**src/rtl/conversor_bcd_display.sv**
```systemverilog
// Serial double-dabble binary-to-BCD converter driving three seven-segment digits.
// Optional leading-zero blanking on the display digits when BCD_BLANK_LEADING_EN is defined.
module conversor_bcd_display #(
  parameter int unsigned WIDTH = 10
) (
  input  logic             clock,
  input  logic             reset,
  input  logic             start,
  input  logic [WIDTH-1:0] dado,
  output logic             busy,
  output logic             done,
  output logic             overflow,
  output logic [11:0]      bcd,
  output logic [6:0]       unidade,
  output logic [6:0]       dezena,
  output logic [6:0]       centena
);

  localparam int unsigned SR_W  = 12 + WIDTH;
  localparam int unsigned CNT_W = $clog2(WIDTH + 1);

  localparam logic [6:0] SEG_DASH  = 7'h40;
  localparam logic [6:0] SEG_BLANK = 7'h00;
  localparam logic [6:0] SEG_ZERO  = 7'h3F;

`ifdef BCD_BLANK_LEADING_EN
  localparam logic [6:0] RST_UPPER = SEG_BLANK;
`else
  localparam logic [6:0] RST_UPPER = SEG_ZERO;
`endif

  typedef enum logic [1:0] {
    IDLE  = 2'd0,
    SHIFT = 2'd1,
    DONE  = 2'd2
  } state_t;

  state_t            state_q, state_d;
  logic [SR_W-1:0]   work_q, work_d;
  logic [CNT_W-1:0]  cnt_q, cnt_d;
  logic              busy_q, busy_d;
  logic              done_q, done_d;
  logic              overflow_q, overflow_d;
  logic [11:0]       bcd_q, bcd_d;
  logic [6:0]        unidade_q, unidade_d;
  logic [6:0]        dezena_q, dezena_d;
  logic [6:0]        centena_q, centena_d;

  logic [SR_W-1:0]   work_adj;
  logic [SR_W-1:0]   work_step;
  logic [11:0]       res_c;

  function automatic logic [6:0] seg7(input logic [3:0] d);
    case (d)
      4'd0:    seg7 = 7'h3F;
      4'd1:    seg7 = 7'h06;
      4'd2:    seg7 = 7'h5B;
      4'd3:    seg7 = 7'h4F;
      4'd4:    seg7 = 7'h66;
      4'd5:    seg7 = 7'h6D;
      4'd6:    seg7 = 7'h7D;
      4'd7:    seg7 = 7'h07;
      4'd8:    seg7 = 7'h7F;
      4'd9:    seg7 = 7'h6F;
      default: seg7 = SEG_BLANK;
    endcase
  endfunction

  // One double-dabble step: add-3 on nibbles >= 5, then shift left.
  always_comb begin
    work_adj = work_q;
    for (int i = 0; i < 3; i++) begin
      if (work_q[WIDTH + 4*i +: 4] >= 4'd5) begin
        work_adj[WIDTH + 4*i +: 4] = work_q[WIDTH + 4*i +: 4] + 4'd3;
      end
    end
    work_step = work_adj << 1;
  end

  assign res_c = work_step[SR_W-1 -: 12];

  always_comb begin
    state_d    = state_q;
    work_d     = work_q;
    cnt_d      = cnt_q;
    busy_d     = busy_q;
    done_d     = 1'b0;
    overflow_d = overflow_q;
    bcd_d      = bcd_q;
    unidade_d  = unidade_q;
    dezena_d   = dezena_q;
    centena_d  = centena_q;

    case (state_q)
      IDLE, DONE: begin
        if (start) begin
          overflow_d = 1'b0;
          if (32'(dado) > 32'd999) begin
            overflow_d = 1'b1;
            bcd_d      = 12'h000;
            unidade_d  = SEG_DASH;
            dezena_d   = SEG_DASH;
            centena_d  = SEG_DASH;
            busy_d     = 1'b0;
            done_d     = 1'b1;
            state_d    = DONE;
          end else begin
            work_d  = {12'h000, dado};
            cnt_d   = '0;
            busy_d  = 1'b1;
            state_d = SHIFT;
          end
        end else begin
          state_d = IDLE;
        end
      end

      SHIFT: begin
        work_d = work_step;
        cnt_d  = cnt_q + CNT_W'(1);
        if (cnt_q == CNT_W'(WIDTH - 1)) begin
          bcd_d     = res_c;
          unidade_d = seg7(res_c[3:0]);
          dezena_d  = seg7(res_c[7:4]);
          centena_d = seg7(res_c[11:8]);
`ifdef BCD_BLANK_LEADING_EN
          if (res_c[11:8] == 4'd0) begin
            centena_d = SEG_BLANK;
            if (res_c[7:4] == 4'd0) begin
              dezena_d = SEG_BLANK;
            end
          end
`endif
          busy_d  = 1'b0;
          done_d  = 1'b1;
          state_d = DONE;
        end
      end

      default: state_d = IDLE;
    endcase
  end

  always_ff @(posedge clock or negedge reset) begin
    if (!reset) begin
      state_q    <= IDLE;
      work_q     <= '0;
      cnt_q      <= '0;
      busy_q     <= 1'b0;
      done_q     <= 1'b0;
      overflow_q <= 1'b0;
      bcd_q      <= 12'h000;
      unidade_q  <= SEG_ZERO;
      dezena_q   <= RST_UPPER;
      centena_q  <= RST_UPPER;
    end else begin
      state_q    <= state_d;
      work_q     <= work_d;
      cnt_q      <= cnt_d;
      busy_q     <= busy_d;
      done_q     <= done_d;
      overflow_q <= overflow_d;
      bcd_q      <= bcd_d;
      unidade_q  <= unidade_d;
      dezena_q   <= dezena_d;
      centena_q  <= centena_d;
    end
  end

  assign busy     = busy_q;
  assign done     = done_q;
  assign overflow = overflow_q;
  assign bcd      = bcd_q;
  assign unidade  = unidade_q;
  assign dezena   = dezena_q;
  assign centena  = centena_q;

endmodule

```
**config.mk**
```make
export PLATFORM = asap7
export DESIGN_NAME = conversor_bcd_display
export DESIGN_NICKNAME = d
export VERILOG_FILES = /design/src/rtl/conversor_bcd_display.sv
export SDC_FILE = /design/constraint.sdc
export NUM_CORES = 1
export LEC_CHECK = 0
export BUFFER_PORTS_ARGS = -buffer_cell BUFx3_ASAP7_75t_R
export CAP_MARGIN = 25
export CELL_PAD_IN_SITES_DETAIL_PLACEMENT = 0
export CELL_PAD_IN_SITES_GLOBAL_PLACEMENT = 1
export CORE_MARGIN = 0.75
export CORE_UTILIZATION = 51
export CORNER = WC
export CTS_CLUSTER_DIAMETER = 8
export DETAILED_ROUTE_END_ITERATION = 10
export GPL_ROUTABILITY_DRIVEN = 0
export PLACE_DENSITY_LB_ADDON = 0.12
export REMOVE_ABC_BUFFERS = 1
export SLEW_MARGIN = 20
export SYNTH_ARGS = -nofsm -noshare
export SYNTH_HDL_FRONTEND = slang
export SYNTH_SLANG_ARGS = --single-unit
```
**constraint.sdc**
```tcl
# times in ps, capacitances in fF
create_clock -name clock -period 1250 [get_ports clock]
set_input_delay 187.5 -clock clock [delete_from_list [all_inputs] [get_ports clock]]
set_output_delay 187.5 -clock clock [all_outputs]
set_load 1 [all_outputs]
```
**asap7_excerpts/config.mk**
```make
# Some lines of asap7/config.mk
# A value set with ?= is a default, which the design's own settings replace.
export DONT_USE_CELLS          = *x1p*_ASAP7* *xp*_ASAP7*
export DONT_USE_CELLS          += SDF* ICG*
export IO_PLACER_H             ?= M4
export IO_PLACER_V             ?= M5
export PLACE_DENSITY ?= 0.60
export MIN_ROUTING_LAYER       ?= M2
export MIN_CLK_ROUTING_LAYER   ?= M4
export MAX_ROUTING_LAYER       ?= M7
```
**asap7_excerpts/tech.lef**
```lef
# Some lines of asap7/lef/asap7_tech_1x_201209.lef
LAYER M1
  TYPE ROUTING ;
  DIRECTION VERTICAL ;
  PITCH 0.036 ;
  WIDTH 0.018 ;
END M1
LAYER M2
  TYPE ROUTING ;
  DIRECTION HORIZONTAL ;
  WIDTH 0.018 ;
  PITCH 0.045 0.036 ;
END M2
LAYER M3
  TYPE ROUTING ;
  DIRECTION VERTICAL ;
  PITCH 0.036 ;
  WIDTH 0.018 ;
END M3
LAYER M4
  TYPE ROUTING ;
  DIRECTION HORIZONTAL ;
  PITCH 0.048 ;
  WIDTH 0.024 ;
END M4
LAYER M5
  TYPE ROUTING ;
  DIRECTION VERTICAL ;
  PITCH 0.048 ;
  WIDTH 0.024 ;
END M5
LAYER M6
  TYPE ROUTING ;
  DIRECTION HORIZONTAL ;
  PITCH 0.064 ;
  WIDTH 0.032 ;
END M6
LAYER M7
  TYPE ROUTING ;
  DIRECTION VERTICAL ;
  PITCH 0.064 ;
  WIDTH 0.032 ;
  TYPE ROUTING ;
  DIRECTION VERTICAL ;
END M7
# Some lines of asap7/lef/asap7sc7p5t_28_R_1x_220121a.lef
SITE asap7sc7p5t
  CLASS CORE ;
  SIZE 0.054 BY 0.270 ;
END asap7sc7p5t
```
**asap7_excerpts/setRC.tcl**
```tcl
# Some lines of asap7/setRC.tcl
# kohm/um and fF/um, for estimates until the routed wires are extracted.
set_layer_rc -layer M2 -resistance 4.62311E-02 -capacitance 1.84542E-01
set_layer_rc -layer M3 -resistance 3.63251E-02 -capacitance 1.53955E-01
set_layer_rc -layer M4 -resistance 2.03083E-02 -capacitance 1.89434E-01
set_layer_rc -layer M5 -resistance 1.93005E-02 -capacitance 1.71593E-01
set_layer_rc -layer M6 -resistance 1.18619E-02 -capacitance 1.76146E-01
set_layer_rc -layer M7 -resistance 1.25311E-02 -capacitance 1.47030E-01
set_wire_rc -signal -resistance 3.23151E-02 -capacitance 1.73323E-01
set_wire_rc -clock -resistance 5.13971E-02 -capacitance 1.44549E-01
```
**asap7_excerpts/cells.lib**
```liberty
/* An excerpt, not the whole library; the values are those that the flow read. Cells: for some kinds
   of gate, the type with the most total area after synthesis of the first run. It also covers part
   of the worst setup path after layout of the first run. Delay tables are given for some arcs of
   that path, cut to the rows and columns near its slews and loads. Of an arc's conditions, only
   those that set its delay on the path are kept. Units and nominal conditions, the same in each
   file, are given once. Everything else is left out. */
/* asap7/lib/NLDM/asap7sc7p5t_INVBUF_RVT_SS_nldm_220122.lib.gz */
library (asap7sc7p5t_INVBUF_RVT_SS_nldm_211120) {
  delay_model : table_lookup;
  capacitive_load_unit (1,ff);
  leakage_power_unit : "1pW";
  time_unit : "1ps";
  voltage_unit : "1V";
  nom_temperature : 100;
  nom_voltage : 0.63;
  operating_conditions (PVT_0P63V_100C) {
    process : 1;
    temperature : 100;
    voltage : 0.63;
  }
  lu_table_template (delay_template_7x7_x1) {
    variable_1 : input_net_transition;
    variable_2 : total_output_net_capacitance;
  }
  cell (INVx1_ASAP7_75t_R) {
    area : 0.04374;
    leakage_power () {
      value : 707.158;
    }
    pin (Y) {
      direction : output;
      function : "!A";
      max_capacitance : 46.08;
    }
    pin (A) {
      direction : input;
      capacitance : 0.578766;
      rise_capacitance : 0.578766;
      fall_capacitance : 0.578112;
    }
  }
  cell (INVx2_ASAP7_75t_R) {
    area : 0.05832;
    pin (Y) {
      direction : output;
      function : "!A";
      max_capacitance : 92.16;
      timing () {
        related_pin : "A";
        timing_sense : negative_unate;
        timing_type : combinational;
        cell_rise (delay_template_7x7_x1) {
          index_1 ("80, 160");
          index_2 ("1.44, 2.88, 5.76, 11.52, 23.04");
          values ( \
            "25.2373, 34.8508, 49.1032, 69.9361, 106.631", \
            "33.0349, 46.119, 65.9546, 95.3076, 137.415" \
          );
        }
      }
    }
    pin (A) {
      direction : input;
      capacitance : 1.10936;
      rise_capacitance : 1.10936;
      fall_capacitance : 1.10765;
    }
  }
}
/* asap7/lib/NLDM/asap7sc7p5t_OA_RVT_SS_nldm_211120.lib.gz */
library (asap7sc7p5t_OA_RVT_SS_nldm_211120) {
  lu_table_template (delay_template_7x7_x1) {
    variable_1 : input_net_transition;
    variable_2 : total_output_net_capacitance;
  }
  cell (OA22x2_ASAP7_75t_R) {
    area : 0.1458;
    pin (Y) {
      direction : output;
      function : "(A1 * B1) + (A1 * B2) + (A2 * B1) + (A2 * B2)";
      max_capacitance : 92.16;
      timing () {
        related_pin : "A2";
        timing_sense : positive_unate;
        timing_type : combinational;
        when : "(!A1 * B1 * !B2)";
        cell_rise (delay_template_7x7_x1) {
          index_1 ("40, 80, 160, 320");
          index_2 ("1.44, 2.88");
          values ( \
            "42.2757, 48.0093", \
            "52.5801, 58.4769", \
            "66.8681, 73.008", \
            "86.1496, 92.7792" \
          );
        }
      }
    }
    pin (A1) {
      direction : input;
      capacitance : 0.505509;
      rise_capacitance : 0.501384;
      fall_capacitance : 0.505509;
    }
    pin (A2) {
      direction : input;
      capacitance : 0.543659;
      rise_capacitance : 0.543593;
      fall_capacitance : 0.543659;
    }
    pin (B1) {
      direction : input;
      capacitance : 0.46075;
      rise_capacitance : 0.46075;
      fall_capacitance : 0.460359;
    }
    pin (B2) {
      direction : input;
      capacitance : 0.51334;
      rise_capacitance : 0.51334;
      fall_capacitance : 0.508141;
    }
  }
  cell (OAI22x1_ASAP7_75t_R) {
    area : 0.1458;
    leakage_power () {
      value : 2409.13;
    }
    pin (Y) {
      direction : output;
      function : "(!A1 * !A2) + (!B1 * !B2)";
      max_capacitance : 46.08;
    }
    pin (A1) {
      direction : input;
      capacitance : 0.986373;
      rise_capacitance : 0.978498;
      fall_capacitance : 0.986373;
    }
    pin (A2) {
      direction : input;
      capacitance : 1.12479;
      rise_capacitance : 1.12479;
      fall_capacitance : 1.12278;
    }
    pin (B1) {
      direction : input;
      capacitance : 0.900174;
      rise_capacitance : 0.900174;
      fall_capacitance : 0.897666;
    }
    pin (B2) {
      direction : input;
      capacitance : 1.03847;
      rise_capacitance : 1.03847;
      fall_capacitance : 1.02743;
    }
  }
}
/* asap7/lib/NLDM/asap7sc7p5t_SEQ_RVT_SS_nldm_220123.lib */
library (asap7sc7p5t_SEQ_RVT_SS_nldm_220123) {
  lu_table_template (delay_template_7x7) {
    variable_1 : input_net_transition;
    variable_2 : total_output_net_capacitance;
  }
  cell (DFFASRHQNx1_ASAP7_75t_R) {
    area : 0.37908;
    leakage_power () {
      value : 4004.39;
    }
    pin (QN) {
      direction : output;
      function : "IQN";
      max_capacitance : 46.08;
      timing () {
        related_pin : "CLK";
        timing_sense : non_unate;
        timing_type : rising_edge;
        cell_fall (delay_template_7x7) {
          index_1 ("40, 80");
          index_2 ("2.88, 5.76, 11.52");
          values ( \
            "116.347, 136.878, 169.595", \
            "127.4, 147.952, 180.674" \
          );
        }
      }
    }
    pin (CLK) {
      direction : input;
      capacitance : 0.433982;
      rise_capacitance : 0.433982;
      fall_capacitance : 0.433396;
    }
    pin (D) {
      direction : input;
      capacitance : 0.527811;
      rise_capacitance : 0.527811;
      fall_capacitance : 0.521693;
    }
    pin (RESETN) {
      direction : input;
      capacitance : 0.704025;
      rise_capacitance : 0.704025;
      fall_capacitance : 0.701066;
    }
    pin (SETN) {
      direction : input;
      capacitance : 1.02641;
      rise_capacitance : 1.02641;
      fall_capacitance : 1.0259;
    }
    ff (IQN,IQNN) {
      clear : "!SETN";
      clocked_on : "CLK";
      next_state : "!D";
      preset : "!RESETN";
    }
  }
}
/* asap7/lib/NLDM/asap7sc7p5t_SIMPLE_RVT_SS_nldm_211120.lib.gz */
library (asap7sc7p5t_SIMPLE_RVT_SS_nldm_211120) {
  lu_table_template (delay_template_7x7_x1) {
    variable_1 : input_net_transition;
    variable_2 : total_output_net_capacitance;
  }
  cell (AND2x2_ASAP7_75t_R) {
    area : 0.08748;
    pin (Y) {
      direction : output;
      function : "(A * B)";
      max_capacitance : 92.16;
      timing () {
        related_pin : "B";
        timing_sense : positive_unate;
        timing_type : combinational;
        cell_rise (delay_template_7x7_x1) {
          index_1 ("80, 160");
          index_2 ("5.76, 11.52");
          values ( \
            "64.3634, 83.3068", \
            "77.093, 96.362" \
          );
        }
      }
    }
    pin (A) {
      direction : input;
      capacitance : 0.447496;
      rise_capacitance : 0.447496;
      fall_capacitance : 0.437154;
    }
    pin (B) {
      direction : input;
      capacitance : 0.490388;
      rise_capacitance : 0.489888;
      fall_capacitance : 0.490388;
    }
  }
  cell (AND4x1_ASAP7_75t_R) {
    area : 0.10206;
    pin (Y) {
      direction : output;
      function : "(A * B * C * D)";
      max_capacitance : 46.08;
      timing () {
        related_pin : "A";
        timing_sense : positive_unate;
        timing_type : combinational;
        cell_rise (delay_template_7x7_x1) {
          index_1 ("40, 80, 160");
          index_2 ("2.88, 5.76, 11.52, 23.04");
          values ( \
            "65.6762, 85.3369, 122.654, 196.459", \
            "75.8849, 95.6346, 132.991, 206.779", \
            "90.3428, 110.187, 148.354, 222.129" \
          );
        }
      }
    }
    pin (A) {
      direction : input;
      capacitance : 0.553061;
      rise_capacitance : 0.552403;
      fall_capacitance : 0.553061;
    }
    pin (B) {
      direction : input;
      capacitance : 0.510941;
      rise_capacitance : 0.510941;
      fall_capacitance : 0.502132;
    }
    pin (C) {
      direction : input;
      capacitance : 0.507309;
      rise_capacitance : 0.507309;
      fall_capacitance : 0.496968;
    }
    pin (D) {
      direction : input;
      capacitance : 0.526481;
      rise_capacitance : 0.526481;
      fall_capacitance : 0.514802;
    }
  }
  cell (NOR2x1_ASAP7_75t_R) {
    area : 0.08748;
    pin (Y) {
      direction : output;
      function : "(!A * !B)";
      max_capacitance : 46.08;
      timing () {
        related_pin : "A";
        timing_sense : negative_unate;
        timing_type : combinational;
        cell_fall (delay_template_7x7_x1) {
          index_1 ("80, 160");
          index_2 ("5.76, 11.52");
          values ( \
            "65.5221, 93.3472", \
            "90.6727, 124.382" \
          );
        }
      }
    }
    pin (A) {
      direction : input;
      capacitance : 0.940205;
      rise_capacitance : 0.913092;
      fall_capacitance : 0.940205;
    }
    pin (B) {
      direction : input;
      capacitance : 0.955654;
      rise_capacitance : 0.955654;
      fall_capacitance : 0.953931;
    }
  }
}
```
---- The excerpt's cells in the synthesized netlist of the first run ----
instances and area
  cell type         number  area (um^2)
  DFFASRHQNx1       64      24.261
  OAI22x1           20      2.916
  INVx1             60      2.624
  NOR2x1            23      2.012
  AND2x2            14      1.225
  AND4x1            6       0.612
  INVx2             3       0.175
  OA22x2            1       0.146
  other types (28)  204     21.054
  all cells         395     55.025

---- Cell delays on the worst setup path of the routed design of the first run ----
Extracted parasitics: loads include the wires, and delays are computed at the effective capacitance, not at the whole load.
start of the path
  path kind ............................... register to register
  launch clock arrival .................... 91.9 ps
arc by arc
  cell type    timing arc  transitions  wire delay to the input (ps)  input transition (ps)  load capacitance (fF)  cell delay (ps)
  DFFASRHQNx1  CLK->QN     rise->fall   0.0                           46.8                   4.60                   130.2
  INVx2        A->Y        fall->rise   0.4                           80.1                   3.06                   35.7
  AND4x1       A->Y        rise->rise   0.2                           43.5                   6.85                   92.7
  AND2x2       B->Y        rise->rise   1.2                           111.3                  10.81                  85.2
  NOR2x1       A->Y        rise->fall   0.7                           88.7                   7.79                   77.9
  INVx2        A->Y        fall->rise   0.2                           98.8                   17.12                  92.7
  OA22x2       A2->Y       rise->rise   3.5                           143.3                  0.61                   60.4
end of the path
  arrival ................................. 672.9 ps
  data required time ...................... 1316.0 ps
  setup slack ............................. 643.2 ps

==> results of run 1 <==
cells in the mapped netlist, types with 7 or more instances:
cell / instances / area, sq um
DFFASRHQNx1: 64 / 24.3
INVx1: 60 / 2.62
BUFx2: 25 / 1.82
AO21x1: 24 / 2.10
NAND2x1: 23 / 2.01
NOR2x1: 23 / 2.01
OAI22x1: 20 / 2.92
AO32x1: 15 / 1.75
AND2x2: 14 / 1.22
AND3x1: 10 / 0.875
OR2x2: 10 / 0.875
OR3x1: 10 / 0.875
AO221x1: 9 / 1.31
OR4x1: 9 / 0.919
OA211x2: 8 / 0.933
OA21x2: 8 / 0.816
OAI21x1: 8 / 0.933
AOI21x1: 7 / 0.816
BUFx3: 7 / 0.612
flip-flops by register name, indices dropped and copies added (netlist names):
signal and cells:
unidade 7, centena 7, state_q 2, cnt_q 4
work_q 22, done 1, overflow 1, busy 1
bcd 12, dezena 7
layer usage:
layer	share of wire, %	GRT usage (%)	wire length [um]	up-vias
M6	0	0	0	0
M4	8.7	2.29	87	34
M2	40	22.5	398	2104
M7	0	0	0	-
M1	-	-	-	1425
M5	3.1	3.24	31	0
M3	48	17.6	479	209
area by class of cell:
| cell class | instances | area, sq um | area share [%] |
|---|---|---|---|
| flip-flops and latches | 64 | 24.3 | 39.1 |
| multi-input cells | 226 | 24.1 | 38.9 |
| repair buffers | 52 | 4.58 | 7.37 |
| inverters | 63 | 2.80 | 4.51 |
| tie cells | 64 | 2.80 | 4.51 |
| well taps | 76 | 2.22 | 3.57 |
| clock buffers | 13 | 1.28 | 2.07 |
power breakdown:
part / switching [W] / leakage [nW] / internal (W)
registers: 0.0000225 / 144 / 0.0000736
logic: 0.0000742 / 397 / 0.0000746
clock network: 0.0000156 / 20.3 / 0.0000131
total: 0.000112 / 560 / 0.000161
cell families (layout without fill, tap and decap cells):
family                    Yosys count  after routing  share of synthesized area, %
AOI/OAI and AO/OA                 108            108                          23.2
xor gates and xnor gates            6              6                          1.85
DFF                                64             64                          44.1
buffers and inverters             104            128                          12.0
and+or+nand+nor                   112            112                          18.8
other                               1             64                        0.0795
final timing paths:
path                       depth (start not counted)    endpoint  startpoint
max in group asynchronous                          2   dezena[3]       reset
min in group asynchronous                          1  unidade[6]       reset
setup reg to reg                                   6  unidade[6]    cnt_q[0]
hold reg to reg                                    1  centena[4]  centena[4]
hold / removal                                     1  centena[4]  centena[4]
setup / recovery                                   6  unidade[6]    cnt_q[0]
through the flow:
stage | power [W] | std cells
2_1_floorplan | 0.000211 | 417
3_3_place_gp | 0.000245 | 543
3_5_place_dp | 0.000246 | 543
4_1_cts | 0.000274 | 556
5_1_grt | 0.000286 | 558
6_report | 0.000274 | 558
critical path, cell delays in order, from the launching register on:
cell and delay (ps):
DFFASRHQNx1 130, INVx2 36, AND4x1 93, AND2x2 85
NOR2x1 78, INVx2 93, OA22x2 60
==> impl_results.md, run 1 <==
- Post-CTS Setup Repair Bufs: 0
- Mapped Cells: 395
- First-pass GRT wire length: 1650 um
- R2r setup slk: 643 ps
- Status: finished, final reports clean
- DRT iter0 DRCs: ~140
- Hold Violations, Final: 0
- Top FF cell, synth: DFFASRHQNx1
- Slew @ Worst Pin: 242 ps
- Worst-path clk slew: between 40 and 50 ps
- Yosys warning count: 1
- FF+latch count, synth: 64
- CP required: 1316 ps
- DR vias: approximately 3,800
- Vias per inst: 6.76
- Number of antenna-violating nets in the routed design: 0
- Critical Path Fanout Max: 16
- Die H: 11.9 um
- Placeable core area: 106 sq um
- Cell Rows: 38
- Final nets: between 400 and 500
- Vias in the first global route: between 3,000 and 4,000
- Root Buffer: BUFx2
- Hold Buf Count CTS: 0
- Longest Clk Path Bufs: 2
- Most frequent cells in the layout: 64 x DFFASRHQNx1, 64 x TIEHIx1, 60 x INVx1
- Slew headroom: 24.2%
- Fmax: 1650 MHz
- Buffers on Ports: 48
- Max-slew violations: 0
- Drt first pass iters: 4
- Clk Latency, worst-skew pair: about 92 ps
- Avg Cell Area, Syn: 0.139 sq um
- Synthesized area: about 55 sq um
- Remaining Overflow, GRT: 0
- Power Density: 4420 nW/um^2
- CTS tree: done
- H-tree levels: 3
- CTS Sinks: 64
- Leakage power total: 560 nW
- CTS buffer count: 9
- Post-detail-place hpwl: 713 um
- Final Skew: 8.03 ps
- Gr usage total: 9.24%
- Cell variety after synth: 36
- CP Capture Type: flip-flop
- Syn-to-layout area delta: 12.8%
- Largest net degree at the start of global routing: 38
- # resized after CTS: 0
- Final setup viols: 0
- Sequential cell area fraction in the yosys report: 44.1%
- Minimum clock period after layout: 607 ps
- DIE AREA: 141 sq um
- Hold crit path type: reg -> reg
- Peak VDD IR: approximately 1.8 mV
- Worst setup SP type: flip-flop
- Final worst slack: between 600 and 700 ps
- Setup_tns: 0 ps
- DRC: 0
- N_diodes: 0
- Kind of critical path: reg -> reg
- RSZ-0062 raised after global routing: false
- Share of flip-flops with an asynchronous set or reset: 100%
- IO Pins: 49
- Final hold slack: just over 80 ps
- Final Core Density: roughly 58%
- Final WL: 996 um
- Fin crit share: about 49%
- Fin area: 62.1 sq um
- Share of layout cells above drive strength 1: 24.1%
- Post-DR wirelength/cell: 1.78 um
- Dpl ws: roughly 580 ps
- Area after DPL: approximately 60 sq um
- Starting Density: 51.7%
- Critical path data arrival time: between 600 and 700 ps
- Die width: 11.9 um
- Layout fillers: roughly 580
- Max Cap Violations: 0
Power figures use the tool's default switching activity.
==> inputs of run 2 (changes only) <==
CORE_UTILIZATION = 47   (was 51)
clock period = 580 ps   (was 1250 ps; I/O delays follow)
==> run 2 against run 1 <==
Effect of this change: clock power rose to 2.9 times the previous value; power up 120%; sequential share of layout area shrank 0.54 points; sequential power up 120%; critical path type unchanged.
==> impl_results.md, run 2 (synthesis gave the netlist of run 1 again) <==
- Share of layout cells above drive strength 1: approximately 25%
- Max Cap Violations: 0
- Hold crit path type: in -> async
- Starting Density: 48.4%
- Hold Violations, Final: 0
- Setup_tns: 0 ps
- Reg with most FFs: work_q
- N_diodes: 0
- Post-CTS Setup Repair Bufs: 0
- Worst-path cell chain: INVx2, AND4x1, AND2x2, NOR2x1, INVx2, OA22x2
- Minimum clock period after layout: between 400 and 500 ps
- Number of antenna-violating nets in the routed design: 0
- RSZ-0062 raised after global routing: false
- Pwr Total: 0.000612 W
- Final Skew: 5.23 ps
- Kind of critical path: reg -> reg
- DRT iter0 DRCs: 106
- DRC: 0
- Hold Buf Count CTS: 0
- Worst setup SP type: flip-flop
- Drt first pass iters: 4
- Buffers on Ports: 48
- Slew @ Worst Pin: 230 ps
- Worst-path cell with the longest stage delay: DFFASRHQNx1
- Worst R2R Path Depth: 6
- CTS Sinks: 64
- Worst-path clk slew: 33 ps
- CP peak stage delay: 127 ps
- Die width: roughly 12 um
- Fin area: 63.0 sq um
- Area after DPL: 61.0 sq um
- Vias in the first global route: 3,564
- Fin crit share: a little over four fifths
- Power Density: 9720 nW/um^2
- Layout fillers: 662
- DIE AREA: 152 sq um
- CP Capture Type: flip-flop
- Max FFs per register: 22
- Post-DR wirelength/cell: 1.80 um
- Gr usage total: 8.53%
- Largest net degree at the start of global routing: 31
- Dpl ws: 95.1 ps
- Final setup viols: 0
- Final WL: slightly above 1000 um
- Slew headroom: between 20% and 30%
- Syn-to-layout area delta: 14.4%
- CTS buffer count: 9
- CP required: between 600 and 700 ps
- Final nets: 496
- Final worst slack: 91.5 ps
- Placeable core area: ~110 sq um
- Cell Rows: 39
- Peak VDD IR: 3.67 mV
- DR vias: 3,796
- IO Pins: 49
- First-pass GRT wire length: 1660 um
- Final Core Density: 55.4%
- Vias per inst: around 6.7
- Critical Path Fanout Max: 16
- Die H: around 12 um
- Crit-path most repeated cell: INVx2
- # resized after CTS: 0
- Critical path data arrival time: 551 ps
- Fmax: just over 2000 MHz
- Status: finished, final reports clean
- CTS tree: done
- Post-detail-place hpwl: roughly 730 um
- Max-slew violations: 0
- Most frequent cells in the layout: 64 x DFFASRHQNx1, 64 x TIEHIx1, 60 x INVx1
- Remaining Overflow, GRT: 0
- Root Buffer: BUFx4
- Longest Clk Path Bufs: 2
- Leakage power total: 575 nW
- Clk Latency, worst-skew pair: 90 ps
- H-tree levels: 3
run 2: cell count changes in the layout (fill, tap and decap cells not counted), sizes merged:
cell  before  now
INV       63   64
BUF       65   70
run 2: critical path: cells and delay by family (launching register included):
kind                   cells  cell delay [ps]
AND/OR/NAND/NOR            3              160
flip-flops                 1              127
AO/OA/AOI/OAI              1               60
buffers and inverters      2              109
run 2: final cells by class:
type	count	area, sq um	share of cell area, %
timing repair buffer	55	4.71	7.48
clock buffer	15	1.90	3.01
tie	64	2.80	4.45
sequential	64	24.3	38.5
clock inverter	1	0.0729	0.116
tap	78	2.27	3.61
inverter	63	2.80	4.45
multi-input combinational	226	24.1	38.4
run 2: path summary, 6_finish.rpt:
path                                  from          to  slack, ps
max in group asynchronous            reset   work_q[8]        400
worst max-delay path              cnt_q[0]  unidade[6]         91
worst min-delay path                 reset  centena[6]         16
worst min register to register  centena[5]  centena[5]         82
worst max register to register    cnt_q[0]  unidade[6]         91
min in group clock                 dado[0]   work_q[0]         23
run 2: through the flow:
| stage | std cells | hold slack [ps] |
|---|---|---|
| floorplan | 417 | 44.2 |
| global placement | 550 | 83.4 |
| detailed placement | 550 | 84.1 |
| CTS | 566 | 18.0 |
| global route | 566 | 16.4 |
| finish | 566 | 16.1 |
run 2: metal layers:
metal	wire length (um)	track usage [%]
M7	0	0
M6	0	0
M5	19	2.03
M4	85	2.67
M3	519	17.8
M2	395	19.3
run 2: power breakdown:
group / total, W / internal, W / switching (W)
registers: 0.000208 / 0.000159 / 0.0000483
clock network: 0.0000837 / 0.0000473 / 0.0000363
logic: 0.000320 / 0.000161 / 0.000159
==> inputs of run 3 (changes only) <==
CORE_UTILIZATION = 43   (was 47)
clock period = 420 ps   (was 580 ps; I/O delays follow)
==> run 3 against run 2 <==
Effect of this change: maximum frequency increased by 21%; critical endpoint is now unidade[1]; sequential cell count unchanged; wire length increased by 6.7%; sequential share of layout area decreased by 1.6 points; register-to-register slack got worse by 75 ps; setup slack got worse by 75 ps; largest cell class unchanged; power increased by 41%; critical path depth unchanged; critical path type unchanged; worst hold slack got worse by 0.43 ps.
==> impl_results.md, run 3 (synthesis gave the netlist of run 1 again) <==
- Hold crit path type: in -> async
- Worst setup SP type: flip-flop
- Post-CTS Setup Repair Bufs: 0
- DR vias: ~3,900
- Number of antenna-violating nets in the routed design: 0
- Status: finished, final reports clean
- Buffers on Ports: 48
- Max Cap Violations: 0
- Worst-path cell with the longest stage delay: DFFASRHQNx1
- Dpl ws: about 13 ps
- DRC: 0
- Vias in the first global route: 3,678
- Minimum clock period after layout: 403 ps
- Critical path data arrival time: 465 ps
- Kind of critical path: reg -> reg
- Non-Filler Instances: 605
- CP required: about 480 ps
- Largest net degree at the start of global routing: 33
- Syn-to-layout area delta: 19.4%
- Setup_tns: 0 ps
- Final hold slack: approximately 16 ps
- RSZ-0062 raised after global routing: false
- Cell Rows: 41
- Die H: 12.8 um
- Drt first pass iters: 4
- Max FFs per register: 22
- Clock power frac: 13.0%
- Vias per inst: 6.48
- CP peak stage delay: ~100 ps
- CTS Sinks: 64
- Root Buffer: BUFx4
- Placed Instances: between 500 and 600
- Worst-path cell chain: INVx1, AND4x1, AND2x2, BUFx2, AND4x1, AO21x1
- Peak VDD IR: 6.86 mV
- Reg with most FFs: work_q
- Post-detail-place hpwl: between 700 and 800 um
- Worst-path clk slew: roughly 33 ps
- Gr usage total: under 10%
- Max-slew violations: 0
- Final WL: roughly 1100 um
- Switching fraction of total power: between 30% and 40%
- Remaining Overflow, GRT: 0
- CTS tree: done
- Final worst slack: 16.8 ps
- Int Pwr: 0.000522 W
- Slew headroom: 41.9%
- First-pass GRT wire length: 1760 um
- IO Pins: 49
- Crit-path most repeated cell: AND4x1
- Seq pwr share: between 30% and 40%
- Longest Clk Path Bufs: 2
- Sw power: 0.000342 W
- Slew @ Worst Pin: 186 ps
- Fin area: 65.7 sq um
- Final nets: 531
- Hold Violations, Final: 0
- Fin crit share: 96.0%
- CP Capture Type: flip-flop
- H-tree levels: 3
- Most frequent cells in the layout: 64 x DFFASRHQNx1, 64 x TIEHIx1, 60 x INVx1
- Post-DR wirelength/cell: 1.80 um
- Die width: between 10 and 15 um
- Clk Latency, worst-skew pair: 92 ps
- Starting Density: 44.0%
- N_diodes: 0
- Power Density: 13,200 nW/um^2
- CTS buffer count: 9
- Placeable core area: 125 sq um
- Final Skew: 6.27 ps
- Critical Path Fanout Max: 11
- Area after DPL: 63.0 sq um
- Fmax: roughly 2500 MHz
- Final setup viols: 0
- Share of layout cells above drive strength 1: 30.0%
- Combinational share of power: 56.7%
- DIE AREA: 164 sq um
- Leakage power total: 616 nW
- DRT iter0 DRCs: between 70 and 80
[run 3: changes by cell type in the layout (fill, tap and decap cells not counted), sizes merged]
cell  before  now
BUF       70  105
[run 3: power by group through the flow]
stage                     registers [W]  logic (W)  clock network (W)
after floorplan                0.000281   0.000346                  0
after global placement         0.000265   0.000487                  0
after detailed placement       0.000266   0.000491                  0
after CTS                      0.000262   0.000493           0.000114
after global routing           0.000266   0.000519           0.000119
final                          0.000262   0.000491           0.000112
[run 3: layout make-up]
| type | instances | area (sq um) |
|---|---|---|
| clock buffers | 15 | 1.82 |
| well taps | 82 | 2.39 |
| inverters | 63 | 2.80 |
| tie cells | 64 | 2.80 |
| repair buffers | 90 | 7.41 |
| multi-input cells | 226 | 24.1 |
| fillers | 706 | 59.2 |
| clock inverters | 1 | 0.0729 |
| flip-flops and latches | 64 | 24.3 |
[run 3: critical path: cells and delay by family (launching register included)]
family / cells / cell delay [ps]
AOI/OAI and AO/OA: 1 / 28
buffers and inverters: 2 / 93
and+or+nand+nor: 3 / 152
DFF: 1 / 98
[run 3: timing repair]
item,4_1_cts,5_1_grt
endpoints found under the setup margin,0,7
endpoints found under the hold margin,14,8
hold buffers,3,8
gates resized for setup,0,1
[run 3: stage by stage]
stage	utilization [%]	total power (W)
2_1_floorplan	-	0.000627
3_3_place_gp	50.4	0.000752
3_5_place_dp	50.4	0.000757
4_1_cts	52.1	0.000869
5_1_grt	52.6	0.000904
6_report	52.6	0.000865
[run 3: worst paths after layout]
| kind | slack [ps] | endpoint | depth (start not counted) | start |
|---|---|---|---|---|
| max reg2reg | 17 | unidade[1] | 6 | cnt_q[3] |
| min reg2reg | 82 | dezena[2] | 1 | dezena[2] |
| min in group clock | 17 | overflow | 3 | start |
| max in group asynchronous | 258 | work_q[5] | 3 | reset |
| max | 17 | unidade[1] | 6 | cnt_q[3] |
| min | 16 | work_q[17] | 2 | reset |
[run 3: routing by layer]
metal	up-vias	share of wire [%]	wire length (um)	global-route usage, %
M4	32	6.9	75	2.30
M1	1509	-	-	-
M5	0	2.8	31	3.11
M6	0	0	0	0
M2	2196	40	437	19.4
M7	-	0	0	0
M3	182	50	542	16.9
